File: config.mk
export PLATFORM = ihp-sg13g2
export DESIGN_NAME = ov7670_config_seq_flat
export DESIGN_NICKNAME = d
export VERILOG_FILES = /design/src/rtl/ov7670_config_seq_if.sv /design/src/rtl/ov7670_config_seq.sv /design/src/flat_wrapper.sv
export SDC_FILE = /design/constraint.sdc
export NUM_CORES = 1
export LEC_CHECK = 0
export BUFFER_PORTS_ARGS = -buffer_cell sg13g2_buf_2
export CAP_MARGIN = 10
export CORE_ASPECT_RATIO = 1.5
export CORE_MARGIN = 24
export CORE_UTILIZATION = 45
export DETAILED_ROUTE_END_ITERATION = 12
export GPL_ROUTABILITY_DRIVEN = 0
export GPL_TIMING_DRIVEN = 1
export HOLD_SLACK_MARGIN = 0.02
export MAX_ROUTING_LAYER = Metal4
export PLACE_DENSITY = 0.69
export SETUP_SLACK_MARGIN = 0.15
export SLEW_MARGIN = 20
export SYNTH_ARGS = -nofsm -noshare
export SYNTH_HDL_FRONTEND = slang
export SYNTH_SLANG_ARGS = --single-unit
File: constraint.sdc
create_clock -name clk -period 1.2 [get_ports clk]
set_input_delay 0.06 -clock clk [delete_from_list [all_inputs] [get_ports clk]]
set_output_delay 0.06 -clock clk [all_outputs]
set_load 0.01 [all_outputs]
File: src/rtl/ov7670_config_seq_if.sv
// Bundles the configuration ROM port and the SCCB transmitter handshake
// that the OV7670 configuration sequencer drives.
interface ov7670_config_seq_if;
    logic [7:0]  rom_addr;
    logic [15:0] rom_dout;
    logic        sccb_ready;
    logic        sccb_start;
    logic [7:0]  sccb_reg;
    logic [7:0]  sccb_data;

    modport master (
        output rom_addr,
        input  rom_dout,
        input  sccb_ready,
        output sccb_start,
        output sccb_reg,
        output sccb_data
    );

    modport slave (
        input  rom_addr,
        output rom_dout,
        output sccb_ready,
        input  sccb_start,
        input  sccb_reg,
        input  sccb_data
    );
endinterface

File: src/rtl/ov7670_config_seq.sv
// Walks a register/value ROM and issues one SCCB write per entry, honouring
// end-of-table (FFFF) and delay (FFF0) markers.
module ov7670_config_seq #(
    parameter int DELAY_CYCLES = 1_000_000,
    parameter int ROM_LAT      = 1
) (
    input  logic                       clk,
    input  logic                       rst,
    input  logic                       start,
    ov7670_config_seq_if.master        bus,
    output logic                       busy,
    output logic                       done,
    output logic [7:0]                 wr_count
);
    localparam int DW = (DELAY_CYCLES > 1) ? $clog2(DELAY_CYCLES) : 1;
    localparam int FW = (ROM_LAT > 0) ? $clog2(ROM_LAT + 1) : 1;

    typedef enum logic [2:0] {
        IDLE, FETCH, DECODE, SEND, WAIT_TX, DELAY, DONE
    } state_t;

    state_t        state_q, state_d;
    logic [7:0]    addr_q, addr_d;
    logic [7:0]    count_q, count_d;
    logic [7:0]    reg_q, reg_d;
    logic [7:0]    data_q, data_d;
    logic [15:0]   entry_q, entry_d;
    logic [DW-1:0] delay_q, delay_d;
    logic [FW-1:0] fetch_q, fetch_d;
    logic          tx_first_q, tx_first_d;
    logic          rearm_q, rearm_d;
    logic          advance;

    always_ff @(posedge clk) begin
        if (!rst) begin
            state_q    <= IDLE;
            addr_q     <= '0;
            count_q    <= '0;
            reg_q      <= '0;
            data_q     <= '0;
            entry_q    <= '0;
            delay_q    <= '0;
            fetch_q    <= '0;
            tx_first_q <= 1'b0;
            rearm_q    <= 1'b0;
        end else begin
            state_q    <= state_d;
            addr_q     <= addr_d;
            count_q    <= count_d;
            reg_q      <= reg_d;
            data_q     <= data_d;
            entry_q    <= entry_d;
            delay_q    <= delay_d;
            fetch_q    <= fetch_d;
            tx_first_q <= tx_first_d;
            rearm_q    <= rearm_d;
        end
    end

    always_comb begin
        state_d        = state_q;
        addr_d         = addr_q;
        count_d        = count_q;
        reg_d          = reg_q;
        data_d         = data_q;
        entry_d        = entry_q;
        delay_d        = delay_q;
        fetch_d        = fetch_q;
        tx_first_d     = tx_first_q;
        rearm_d        = rearm_q;
        advance        = 1'b0;
        bus.sccb_start = 1'b0;

        case (state_q)
            IDLE: begin
                if (start) begin
                    state_d = FETCH;
                    addr_d  = '0;
                    count_d = '0;
                    fetch_d = '0;
                end
            end
            FETCH: begin
                if (fetch_q == FW'(ROM_LAT)) begin
                    entry_d = bus.rom_dout;
                    fetch_d = '0;
                    state_d = DECODE;
                end else begin
                    fetch_d = fetch_q + FW'(1);
                end
            end
            DECODE: begin
                if (entry_q == 16'hFFFF) begin
                    rearm_d = 1'b0;
                    state_d = DONE;
                end else if (entry_q == 16'hFFF0) begin
                    delay_d = DW'(DELAY_CYCLES - 1);
                    state_d = DELAY;
                end else begin
                    reg_d   = entry_q[15:8];
                    data_d  = entry_q[7:0];
                    state_d = SEND;
                end
            end
            SEND: begin
                if (bus.sccb_ready) begin
                    bus.sccb_start = 1'b1;
                    count_d        = count_q + 8'd1;
                    tx_first_d     = 1'b1;
                    state_d        = WAIT_TX;
                end
            end
            // The transmitter may still show ready in the cycle right after
            // the request, so that first cycle is not trusted.
            WAIT_TX: begin
                if (tx_first_q) begin
                    tx_first_d = 1'b0;
                end else if (bus.sccb_ready) begin
                    advance = 1'b1;
                end
            end
            DELAY: begin
                if (delay_q == '0) begin
                    advance = 1'b1;
                end else begin
                    delay_d = delay_q - DW'(1);
                end
            end
            DONE: begin
                if (start && rearm_q) begin
                    state_d = FETCH;
                    addr_d  = '0;
                    count_d = '0;
                    fetch_d = '0;
                end else if (!start) begin
                    rearm_d = 1'b1;
                end
            end
            default: state_d = IDLE;
        endcase

        // Last ROM slot without an end marker finishes the run instead of wrapping.
        if (advance) begin
            if (addr_q == 8'hFF) begin
                rearm_d = 1'b0;
                state_d = DONE;
            end else begin
                addr_d  = addr_q + 8'd1;
                fetch_d = '0;
                state_d = FETCH;
            end
        end
    end

    assign bus.rom_addr  = addr_q;
    assign bus.sccb_reg  = reg_q;
    assign bus.sccb_data = data_q;
    assign wr_count      = count_q;
    assign busy          = (state_q != IDLE) && (state_q != DONE);
    assign done          = (state_q == DONE);
endmodule

File: src/flat_wrapper.sv
// flat-port wrapper written by rule: the top's interface ports become plain ports
module ov7670_config_seq_flat 
#(
    parameter int DELAY_CYCLES = 1_000_000,
    parameter int ROM_LAT      = 1
)
  (clk, rst, start, busy, done, wr_count, bus_rom_addr, bus_rom_dout, bus_sccb_ready, bus_sccb_start, bus_sccb_reg, bus_sccb_data);
  ov7670_config_seq_if bus_i ();
  input  logic clk;
  input  logic rst;
  input  logic start;
  output logic busy;
  output logic done;
  output logic [7:0] wr_count;
  output wire logic [$bits(bus_i.rom_addr)-1:0] bus_rom_addr;
  input wire logic [$bits(bus_i.rom_dout)-1:0] bus_rom_dout;
  input wire logic [$bits(bus_i.sccb_ready)-1:0] bus_sccb_ready;
  output wire logic [$bits(bus_i.sccb_start)-1:0] bus_sccb_start;
  output wire logic [$bits(bus_i.sccb_reg)-1:0] bus_sccb_reg;
  output wire logic [$bits(bus_i.sccb_data)-1:0] bus_sccb_data;
  assign bus_rom_addr = bus_i.rom_addr;
  assign bus_i.rom_dout = bus_rom_dout;
  assign bus_i.sccb_ready = bus_sccb_ready;
  assign bus_sccb_start = bus_i.sccb_start;
  assign bus_sccb_reg = bus_i.sccb_reg;
  assign bus_sccb_data = bus_i.sccb_data;
  ov7670_config_seq #(.DELAY_CYCLES(DELAY_CYCLES), .ROM_LAT(ROM_LAT)) u_core (.clk(clk), .rst(rst), .start(start), .bus(bus_i), .busy(busy), .done(done), .wr_count(wr_count));
endmodule
# Word level (Yosys, flattened, before mapping)
# Index checks and enable logic that the tools add are counted.
word_totals:
  reg_bits: 74
  input_bits: 20
  out_inout_bits: 35
  wordCells: 93
op_classes:
  n_addsub: 4
  n_eq_ne: 21
  muxes: 41
  bitwise_logic: 2
  reduce_logical: 15
ops:
  columns: ["op", "n"]
  rows:
  - ["20-bit 2-to-1 mux", 3]
  - ["8-bit 2-to-1 mux", 7]
  - ["20-bit one-hot mux with 2 select lines", 1]
  - ["16-bit == test (second input constant)", 2]
  - ["3-bit 2-to-1 mux", 8]
  - ["8-bit one-hot mux with 3 select lines", 1]
  - ["20-bit logical NOT", 1]
  - ["20-bit by 1-bit subtractor with 20-bit output (second input constant)", 1]
  - ["3-bit one-hot mux with 6 select lines", 1]
  - ["8-bit by 1-bit adder with 8-bit output (second input constant)", 2]
  - ["8-bit one-hot mux with 2 select lines", 1]
  - ["1-bit 2-to-1 mux", 15]
  - ["3-bit == test (second input constant)", 3]
  - ["8-bit == test (second input constant)", 1]
  - ["2-bit inequality test (second input constant)", 4]
  - ["4-bit AND reduction", 2]
  - ["3-bit by 2-bit == test with 1-bit output (second input constant)", 2]
  - ["2-bit by 1-bit inequality test with 1-bit output (second input constant)", 3]
  - ["3-bit by 1-bit inequality test with 1-bit output (second input constant)", 2]
  - ["3-bit by 2-bit inequality test with 1-bit output (second input constant)", 2]
  - ["1-bit one-hot mux with 2 select lines", 3]
  - ["3-bit nonzero test", 2]
  - ["5-bit AND reduction", 1]
  - ["2-bit AND reduction", 2]
  - ["10 further kinds", 13]

# Logic depth before layout (Yosys ltp)
# Gate-level depths: netlist (run 1).
logic_depth:
  word_depth: 5
  ltp_mapped: 8
  depth_no_buf: 6

# Worst setup path after synthesis (run 1)
# No wires, ideal clock.
synth_path:
  kind: "register to register"
  start: "reg u_core.delay_q[14]"
  end: "reg u_core.addr_q[4], in the netlist u_core.bus.rom_addr[4]"
  setup_time_ns: 0.126
  t_arrival_ns: 1.085
  required_time_ns: 1.074
  slack_ns: -0.011
  stages_incl_launch_ff: 9
  n_path_buf: 2
  synth_period_minus_slack_ns: 1.211
  cell_sequence: "dfrbpq_1 -> or2_1 -> buf_2 -> nor4_2 -> nand4_1 -> nand2b_1 -> buf_4 -> nand4_1 -> a21oi_1"
synth_between:
  elab_chain_cells: 4
synth_lines:
  columns: ["item", "line_no", "text"]
  rows:
  - ["start: declaration", "ov7670_config_seq.sv:28", "logic [DW-1:0] delay_q, delay_d;"]
  - ["start signal: assignment", "ov7670_config_seq.sv:53", "delay_q <= delay_d;"]
  - ["20-bit logical NOT", "ov7670_config_seq.sv:123", "if (delay_q == '0) begin"]
  - ["1-bit 2-to-1 mux", "ov7670_config_seq.sv:123", null]
  - ["1-bit one-hot mux with 2 select lines", "ov7670_config_seq.sv:74", "case (state_q)"]
  - ["8-bit 2-to-1 mux", "ov7670_config_seq.sv:143", "if (advance) begin"]
  - ["end signal: assignment", "ov7670_config_seq.sv:48", "addr_q <= addr_d;"]
  - ["end: declaration", "ov7670_config_seq.sv:23", "logic [7:0] addr_q, addr_d;"]
# No other way between the ends.
# A chain may end at the register's enable or synchronous reset.

# Final worst setup path (run 1)
layout_path:
  start: "reg u_core.entry_q[13]"
  end: "reg u_core.reg_q[6], in the netlist u_core.bus.sccb_reg[6]"
layout_between:
  elab_chain_cells: 3
  elab_cells_between_ends: 5
  classes_between: "2 x eq/ne; 2 x bitwise; 1 x reduce/logical"
layout_lines:
  columns: ["item", "line_no", "text"]
  rows:
  - ["start: declaration", "ov7670_config_seq.sv:27", "logic [15:0] entry_q, entry_d;"]
  - ["start signal: assignment", "ov7670_config_seq.sv:52", "entry_q <= entry_d;"]
  - ["16-bit == test (on tied branches)", "ov7670_config_seq.sv:93, ov7670_config_seq.sv:96", null]
  - ["1-bit NOT (no source line)", null, null]
  - ["3-bit AND reduction (no source line) (*)", null, null]
  - ["end signal: assignment", "ov7670_config_seq.sv:50", "reg_q <= reg_d;"]
  - ["end: declaration", "ov7670_config_seq.sv:25", "logic [7:0] reg_q, reg_d;"]
# Mark *: on every way between the ends. The rest lies on a longest branch, timed or not.

==> results.yml, run 1 <==
outcome:
  status: "finished, violations left"
  violations: "max-fanout violations, negative setup slack"
finish:
  largest_reg_flops: 20
  layout_commonest_cell: "buf_1"
  layout_common_cells: "110 x buf_1, 74 x tiehi, 73 x buf_2, 65 x dfrbpq_1, 37 x o21ai_1"
  largest_register: "u_core.delay_q"
  syn_to_final_growth_pct: 56.60
  largestRegisters: "u_core.delay_q (20), u_core.entry_q (16)"
  final_core_util_pct: 73.22
  diodes: 0
  layout.nets: 747
  final_area_um2: 10980
  drive_above_1_share_pct: 28.65
grt:
  track_usage_pct: 10.31
  grt_overflow: 0
  grt_first_pass_wirelength_um: 25080
  grt_pass1_vias: 3986
  antenna_found_initial: 0
  grt_max_degree: 17
sta:
  setup_slack_ps: -114.6
  worstMarginPinSlew_ps: 235.6
  fmax_mhz: 760.7
  relSlewSlack_pct: 90.61
  drv_fanout: 1
  rsz0062_at_grt: "yes"
  fin_worst_skew_ps: 5.483
  worst_hold_slack_ps: 55.95
  tns_ps: -3539
  setup_viol_count_final: 47
  slew_violations: 0
  final.min_clock_period_ps: 1315
  period_share_pct: 109.6
  hold_viol: 0
worst_setup_path:
  path_max_fanout: 8
  end_kind: "register"
  required_ps: 1360
  path_class: "reg2reg"
  cp-start-kind: "register"
  worstPathArrival_ps: 1480
routing:
  wl_um: 16830
  first_pass_iters: 5
  wl_metal2_um: 10360
  ant_nets: 0
  dr.first_iter.drc_count: 211
  wl_metal3_um: 5783
  drc: 0
  via_count: 4042
  wl_per_cell_um: 22.75
  routed-wl-metal4_um: 688
  avgViaCountPerCell: 5.462
logic_synthesis:
  synth_seq_cells: 74
  syn_avg_cell_area_um2: 15.94
  netlist_area_um2: 7014
  synth.area.top_cells: "dfrbpq_1 52%, a21oi_1 7.6%, nand2_1 5.5%"
  ys.flop_type: "dfrbpq_1"
  yosysSeqAreaShare_pct: 51.68
  ys_warn_count: 1
  ys_types: 33
  yosys.area.top_type: "dfrbpq_1"
  synthCells: 440
  netlist.area_leader.share_pct: 51.68
clocking:
  clk_pin_slew_ps: 30
  numCtsBuffers: 17
  cts-root-buf: "buf_8"
  htreeDepth: 4
  clkSinkCount: 74
  cts_tree: "built"
  clock_latency_ps: 300
  clk_path_buf_depth: 2
placed_design:
  port_buffers: 54
  placed_area_um2: 8909
  dp_hpwl_um: 11880
  dp_slack_ps: -165.1
job:
  drv_cap: 0
pwr:
  p_per_area_nw_per_um2: 666.8
  p_leak_nw: 344.2
  worst_ir_drop_vdd_mv: 37.86
floorplan:
  dieArea_um2: 30120
  die_w_um: 149.9
  start_util_pct: 46.76
  ios: 55
  taps: 0
  core-area_um2: 15000
  rows: 39
  die_h_um: 200.9
min_path:
  hold_path_class: "in2reg"
worst max-delay path, stage by stage (launching register included):
cell,delay [ps]
dfrbpq_1,180
nand4_1,120
buf_2,110
nor3_2,130
buf_1,110
buf_1,90
a21oi_2,80
buf_8,110
buf_16,80
nand2b_1,100
a21oi_1,70
worst paths after layout:
| path | from | to | slack, ps | cells past startpoint |
|---|---|---|---|---|
| worst max-delay path | u_core.entry_q[13]$_SDFFE_PN0P_ | u_core.bus.sccb_reg[6]$_SDFFE_PN0P_ | -110 | 10 |
| worst min-delay path | start | u_core.rearm_q$_SDFF_PN0_ | 60 | 4 |
| worst max register to register | u_core.entry_q[13]$_SDFFE_PN0P_ | u_core.bus.sccb_reg[6]$_SDFFE_PN0P_ | -110 | 10 |
| worst min register to register | u_core.bus.sccb_reg[2]$_SDFFE_PN0P_ | u_core.bus.sccb_reg[2]$_SDFFE_PN0P_ | 300 | 2 |
power by group:
group,switching (mW),internal (mW),total [mW]
Clock,0.855,2.09,2.95
Sequential,0.0379,3.42,3.46
Combinational,0.437,0.481,0.917
Total,1.33,5.99,7.32
layer usage:
| metal | up-vias | global-route usage, % | part of all wire (%) |
|---|---|---|---|
| Metal1 | 2117 | - | - |
| Metal4 | 0 | 0.1986 | 4.1 |
| Metal3 | 124 | 9.457 | 34 |
| Metal2 | 1801 | 21.52 | 62 |
| Metal5 | - | - | 0 |
through the flow:
step                power, mW  instances
floorplan               3.822        513
global placement        4.037        659
detailed placement      4.049        659
CTS                     7.188        725
global route            7.532        740
finish                  7.324        740
cells in the mapped netlist, drive strengths merged (3+ instances only):
master and n:
buf 22, nor4 12, o21ai 37, nor2b 8, nand2 54, nand2b 22
nand3b 4, or2 5, nor3 17, xnor2 6, a21oi 59, and2 9
nand4 9, a221oi 5, or4 3, inv 16, xor2 7, nor2 34
and3 6, dfrbpq 74, nand3 15, mux2 4, a22oi 6
timing repair:
action / 4_1_cts / 5_1_grt
setup buffers: 17 / 15
setup endpoints to repair: 76 / 75
hold buffers: 17 / 0
resized for setup: 47 / 71
pin swaps: 33 / 26
hold endpoints to repair: 18 / 0
cloned: 0 / 0
logic make-up (layout without fill, tap and decap cells):
family | count (synthesis) | in the layout | share of synthesized area, %
and+or+nand+nor | 202 | 202 | 26.18
muxes | 4 | 4 | 1.035
xor gates and xnor gates | 13 | 13 | 2.690
AOI/OAI and AO/OA | 108 | 108 | 14.56
other | 1 | 74 | 0.1035
DFF | 74 | 74 | 51.68
buffers and inverters | 38 | 265 | 3.751
cell type report:
cell class,count,area (µm²)
flip-flops and latches,74,3642
tie cells,74,537.1
fillers,645,4017
repair buffers,217,2324
clock inverters,6,32.66
inverters,16,101.6
clock buffers,26,814.7
multi-input cells,327,3533
(Power assumes the default switching activity.)
==> run 2: changes to the inputs <==
--- a/config.mk
+++ b/config.mk
@@ -16,6 +16,7 @@
 export HOLD_SLACK_MARGIN = 0.02
 export MAX_ROUTING_LAYER = Metal4
 export PLACE_DENSITY = 0.69
+export REMOVE_ABC_BUFFERS = 1
 export SETUP_SLACK_MARGIN = 0.15
 export SLEW_MARGIN = 20
 export SYNTH_ARGS = -nofsm -noshare
==> constraint.sdc (replaced) <==
create_clock -name clk -period 1.19 [get_ports clk]
set_input_delay 0.0595 -clock clk [delete_from_list [all_inputs] [get_ports clk]]
set_output_delay 0.0595 -clock clk [all_outputs]
set_load 0.01 [all_outputs]
==> run 2 against run 1 <==
The flow still finishes with violations (max-fanout violations, negative setup slack). Sequential power about the same. Register-to-register slack got worse by 60 ps. Fmax decreased by 3.6%. Setup slack got worse by 59 ps. Cell count increased by 5.8%. Sequential cell count unchanged. Core utilization increased by 2.2 points. Wire length increased by 6.3%. Sequential share of layout area decreased by 1.0 points. Clock power decreased by 3%. Power increased by 0.19%. Clock skew increased by 4.9 ps. Critical path type unchanged. Largest power group unchanged.
==> results.yml, run 2 (synthesized netlist as in run 1, its figures left out) <==
sta:
  relSlewSlack_pct: 89.38
  drv_fanout: 1
  slew_violations: 0
  setup_slack_ps: -173.3
  setup_viol_count_final: 55
  fmax_mhz: 733.5
  rsz0062_at_grt: "yes"
  tns_ps: -5284
  final.min_clock_period_ps: 1363
  period_share_pct: 114.6
  hold_viol: 0
  fin_worst_skew_ps: 10.40
  worstMarginPinSlew_ps: 266.3
finish:
  layout_common_cells: "146 x buf_1, 76 x buf_2, 74 x tiehi, 68 x dfrbpq_1, 37 x o21ai_1"
  largest_register: "u_core.delay_q"
  finalNonFillerCells: 783
  layout.nets: 799
  largestRegisters: "u_core.delay_q (20), u_core.entry_q (16)"
  fillers: 612
  multi_input_area_um2: 3507
  diodes: 0
  syn_to_final_growth_pct: 61.36
  final_area_um2: 11320
  regArea_um2: 3636
  largest_reg_flops: 20
  layout_commonest_cell: "buf_1"
  drive_above_1_share_pct: 27.71
grt:
  grt_pass1_vias: 4127
  grt_first_pass_wirelength_um: 26570
  grt_max_degree: 17
  grt_overflow: 0
  antenna_found_initial: 0
  track_usage_pct: 10.86
routing:
  wl_um: 17890
  wl_metal2_um: 10260
  avgViaCountPerCell: 5.604
  ant_nets: 0
  wl_metal3_um: 6258
  drc: 0
  first_pass_iters: 5
  wl_per_cell_um: 22.85
  dr.first_iter.drc_count: 327
  via_count: 4388
  routed-wl-metal4_um: 1368
clocking:
  clk_pin_slew_ps: 30
  clock_latency_ps: 300
  htreeDepth: 4
  cts_tree: "built"
  clk_path_buf_depth: 2
  numCtsBuffers: 17
  cts-root-buf: "buf_8"
  clkSinkCount: 74
placed_design:
  port_buffers: 54
  placed_cells: 676
  placed_area_um2: 8979
  dp_hpwl_um: 11520
outcome:
  status: "finished, violations left"
  violations: "max-fanout violations, negative setup slack"
worst_setup_path:
  reg2reg_depth: 9
  end_kind: "register"
  worstPathArrival_ps: 1540
  rr_endpoint: "u_core.bus.rom_addr[1]$_SDFF_PN0_"
  required_ps: 1360
  r2r-start: "u_core.delay_q[2]$_SDFFE_PN0P_"
  cp-start-kind: "register"
  ff2ff_setup_slack_ps: -170
  cp-startpoint: "u_core.delay_q[2]$_SDFFE_PN0P_"
  path_class: "reg2reg"
  path_max_fanout: 6
min_path:
  hold_path_class: "in2reg"
  hold_depth: 3
  hp-start: "rst"
  holdPathEnd: "u_core.wr_count[0]$_SDFFE_PN0P_"
floorplan:
  taps: 0
  ios: 55
  dieArea_um2: 30120
  start_util_pct: 46.76
  core-area_um2: 15000
  rows: 39
  die_w_um: 149.9
  die_h_um: 200.9
job:
  drv_cap: 0
pwr:
  worst_ir_drop_vdd_mv: 15.38
  p_total_mw: 7.338
  p_leak_nw: 332.0
  p_per_area_nw_per_um2: 648.4
## run 2: what timing repair did
item | 4_1_cts | 5_1_grt
pin swaps | 74 | 30
setup buffers | 37 | 30
endpoints found under the hold margin | 17 | 0
resized for setup | 102 | 36
hold buffers | 17 | 0
setup endpoints to repair | 76 | 76
## run 2: worst max path at each step
stage / endpoint / slack [ps] / depth (start not counted)
final: u_core.bus.rom_addr[1]$_SDFF_PN0_ / -170 / 9
after global routing: u_core.delay_q[17]$_SDFFE_PN0P_ / -280 / 9
after global placement: u_core.delay_q[11]$_SDFFE_PN0P_ / -130 / 6
after CTS: u_core.bus.rom_addr[4]$_SDFF_PN0_ / -100 / 8
after floorplan: u_core.bus.sccb_data[0]$_SDFFE_PN0P_ / -220 / 5
after detailed placement: u_core.delay_q[11]$_SDFFE_PN0P_ / -200 / 6
## run 2: metal layers
layer	GRT usage [%]	vias up	share of wire (%)
Metal1	-	2225	-
Metal2	22.06	1930	57
Metal3	10.11	233	35
Metal4	0.6111	0	7.6
Metal5	-	-	0
## run 2: area by class of cell
cell class,count,share of cell area (%)
Tie cell,74,4.745
Inverter,16,0.8977
Sequential cell,74,32.13
Clock buffer,17,6.621
Clock inverter,6,0.2886
Multi-Input combinational cell,327,30.99
Timing Repair Buffer,269,24.33
## run 2: report_power, final
part	switching, mW	internal, mW
registers	0.0352	3.45
clock network	0.838	2.02
logic	0.459	0.532
total	1.33	6.01
## run 2: stage by stage
step	setup WS [ps]	hold slack, ps	util [%]
finish	-173.3	71.76	75.45
global route	-278.4	55.86	75.45
CTS	-104.5	66.85	72.53
detailed placement	-195.2	234.6	59.86
global placement	-130.0	233.8	59.86
floorplan	-223.8	145.0	-
## run 2: critical path: stages (launching register included)
cell and delay, ps:
dfrbpq_2 190, nor3_2 150, buf_1 120, and2_1 130
nand4_1 180, nand2b_1 140, buf_8 110, buf_1 70
nand3b_1 90, a21oi_1 80
==> run 3: changes to the inputs <==
--- a/config.mk
+++ b/config.mk
@@ -6,9 +6,8 @@
 export NUM_CORES = 1
 export LEC_CHECK = 0
 export BUFFER_PORTS_ARGS = -buffer_cell sg13g2_buf_2
-export CAP_MARGIN = 10
 export CORE_ASPECT_RATIO = 1.5
-export CORE_MARGIN = 24
+export CORE_MARGIN = 20
 export CORE_UTILIZATION = 45
 export DETAILED_ROUTE_END_ITERATION = 12
 export GPL_ROUTABILITY_DRIVEN = 0
==> run 3 against run 2 <==
The run still ends with max-fanout violations, negative setup slack unresolved. Sequential power hardly changed. First-iteration DRC count is 14% lower. Clock power hardly changed. Combinational power is essentially flat. Wire length down 6.7%. Non-clock buffer count fell by 27. Via count is 3.4% lower. Power rose by 0.43%. Setup slack gained 13 ps. Global-route usage is 0.65 points higher. Critical endpoint is now u_core.delay_q[14]$_SDFFE_PN0P_. Largest cell class unchanged. Largest power group unchanged.
==> results.yml, run 3 (synthesized netlist as in run 1, its figures left out) <==
outcome:
  status: "finished, violations left"
  violations: "max-fanout violations, negative setup slack"
worst_setup_path:
  r2r-start: "u_core.entry_q[12]$_SDFFE_PN0P_"
  crit_chain: "nand4_1 -> buf_2 -> nor3_2 -> nand3_1 -> o21ai_1 -> buf_2 -> nand3b_1 -> a21oi_1"
  cp-startpoint: "u_core.entry_q[12]$_SDFFE_PN0P_"
  slowest_stage: "dfrbpq_2"
  cpMostUsedCell: "buf_2"
  required_ps: 1360
  path_class: "reg2reg"
  cpPeakStageDelay_ps: 190
  end_kind: "register"
  cp-start-kind: "register"
  ff2ff_setup_slack_ps: -160
  path_max_fanout: 5
  worst-path-buf-inv: 2
  critPathTopFamily: "simple AND/OR/NAND/NOR gates"
  worstPathArrival_ps: 1520
routing:
  wl_um: 16690
  drc: 0
  dr.first_iter.drc_count: 280
  ant_nets: 0
  first_pass_iters: 5
  wl_per_cell_um: 22.08
  avgViaCountPerCell: 5.608
  via_count: 4240
grt:
  grt_overflow: 0
  track_usage_pct: 11.51
  grt_max_degree: 17
  grt_first_pass_wirelength_um: 25410
  grt_pass1_vias: 4041
  antenna_found_initial: 0
pwr:
  p_per_area_nw_per_um2: 664.7
  worst_ir_drop_vdd_mv: 10.94
  p_leak_nw: 343.9
clocking:
  clk_path_buf_depth: 2
  numCtsBuffers: 17
  cts_tree: "built"
  clk_pin_slew_ps: 30
  htreeDepth: 4
  cts-root-buf: "buf_8"
  clkSinkCount: 74
  clock_latency_ps: 300
sta:
  worst_hold_slack_ps: 38.15
  final.min_clock_period_ps: 1351
  setup_viol_count_final: 51
  fmax_mhz: 740.4
  fin_worst_skew_ps: 7.748
  slew_violations: 0
  drv_fanout: 1
  period_share_pct: 113.5
  rsz0062_at_grt: "yes"
  setup_slack_ps: -160.7
  relSlewSlack_pct: 89.58
  hold_viol: 0
  worstMarginPinSlew_ps: 261.3
finish:
  diodes: 0
  fillers: 622
  drive_above_1_share_pct: 28.57
  layout.nets: 772
  largest_register: "u_core.delay_q"
  largestRegisters: "u_core.delay_q (20), u_core.entry_q (16)"
  layout_commonest_cell: "buf_1"
  layout_common_cells: "117 x buf_1, 82 x buf_2, 74 x tiehi, 67 x dfrbpq_1"
  final_area_um2: 11090
  syn_to_final_growth_pct: 58.07
  largest_reg_flops: 20
  finalNonFillerCells: 756
min_path:
  hp-start: "start"
  hold_path_class: "in2reg"
floorplan:
  dieArea_um2: 27380
  ios: 55
  rows: 39
  core-area_um2: 15000
  die_h_um: 192.9
  die_w_um: 141.9
  taps: 0
  start_util_pct: 46.76
placed_design:
  placed_cells: 674
  placed_area_um2: 8952
  dp_hpwl_um: 11580
  port_buffers: 54
job:
  drv_cap: 0
## run 3: cell count changes in the layout (fill, tap and decap cells not counted), moves of 4 or more
cell / change
nor2_2: -4
nor2_1: +4
buf_2: +6
buf_1: -29
## run 3: final timing paths
check,to,cells after the start
worst min-delay path,u_core.rearm_q$_SDFF_PN0_,4
worst max-delay path,u_core.delay_q[14]$_SDFFE_PN0P_,8
worst max register to register,u_core.delay_q[14]$_SDFFE_PN0P_,8
worst min register to register,u_core.bus.sccb_reg[0]$_SDFFE_PN0P_,2
## run 3: layer usage
layer / share of wire, % / vias to the layer above / wire length, µm / track usage, %
Metal1: - / 2169 / - / -
Metal2: 57 / 1867 / 9507 / 23.96
Metal3: 35 / 204 / 5866 / 10.52
Metal4: 7.9 / 0 / 1320 / 0.3416
Metal5: 0 / - / 0 / -
## run 3: repair_timing
item | in CTS | in global routing
resized for setup | 60 | 77
pin swaps | 33 | 50
setup buffers | 24 | 19
endpoints found under the setup margin | 74 | 76
hold buffers | 16 | 0
endpoints found under the hold margin | 16 | 0
## run 3: tightest hold or removal path, delay by kind of cell
family                 cells  cell delay (ps)
and+or+nand+nor            2               90
AOI/OAI and AO/OA          1               80
buffers and inverters      1               80
## run 3: stage by stage
step / setup slack [ps] / setup TNS, ps / util [%] / total power [mW]
2_1_floorplan: -223.8 / -6637 / - / 3.815
3_3_place_gp: -153.7 / -2968 / 59.68 / 4.115
3_5_place_dp: -205.0 / -4275 / 59.68 / 4.124
4_1_cts: -156.2 / -3729 / 70.03 / 7.196
5_1_grt: -285.5 / -8857 / 73.91 / 7.595
6_report: -160.7 / -3414 / 73.91 / 7.370
## run 3: power breakdown
part / switching [mW] / total [mW] / internal (mW)
registers: 0.0273 / 3.48 / 3.45
clock network: 0.861 / 2.89 / 2.03
logic: 0.465 / 1.01 / 0.541
total: 1.35 / 7.37 / 6.02
## run 3: layout make-up
type | instances | area, µm² | share of cell area, %
Clock inverter | 6 | 32.66 | 0.2946
Multi-Input combinational cell | 327 | 3500 | 31.57
Tie cell | 74 | 537.1 | 4.844
Clock buffer | 17 | 749.3 | 6.758
Sequential cell | 74 | 3638 | 32.81
Inverter | 16 | 101.6 | 0.9164
Timing Repair Buffer | 242 | 2529 | 22.81
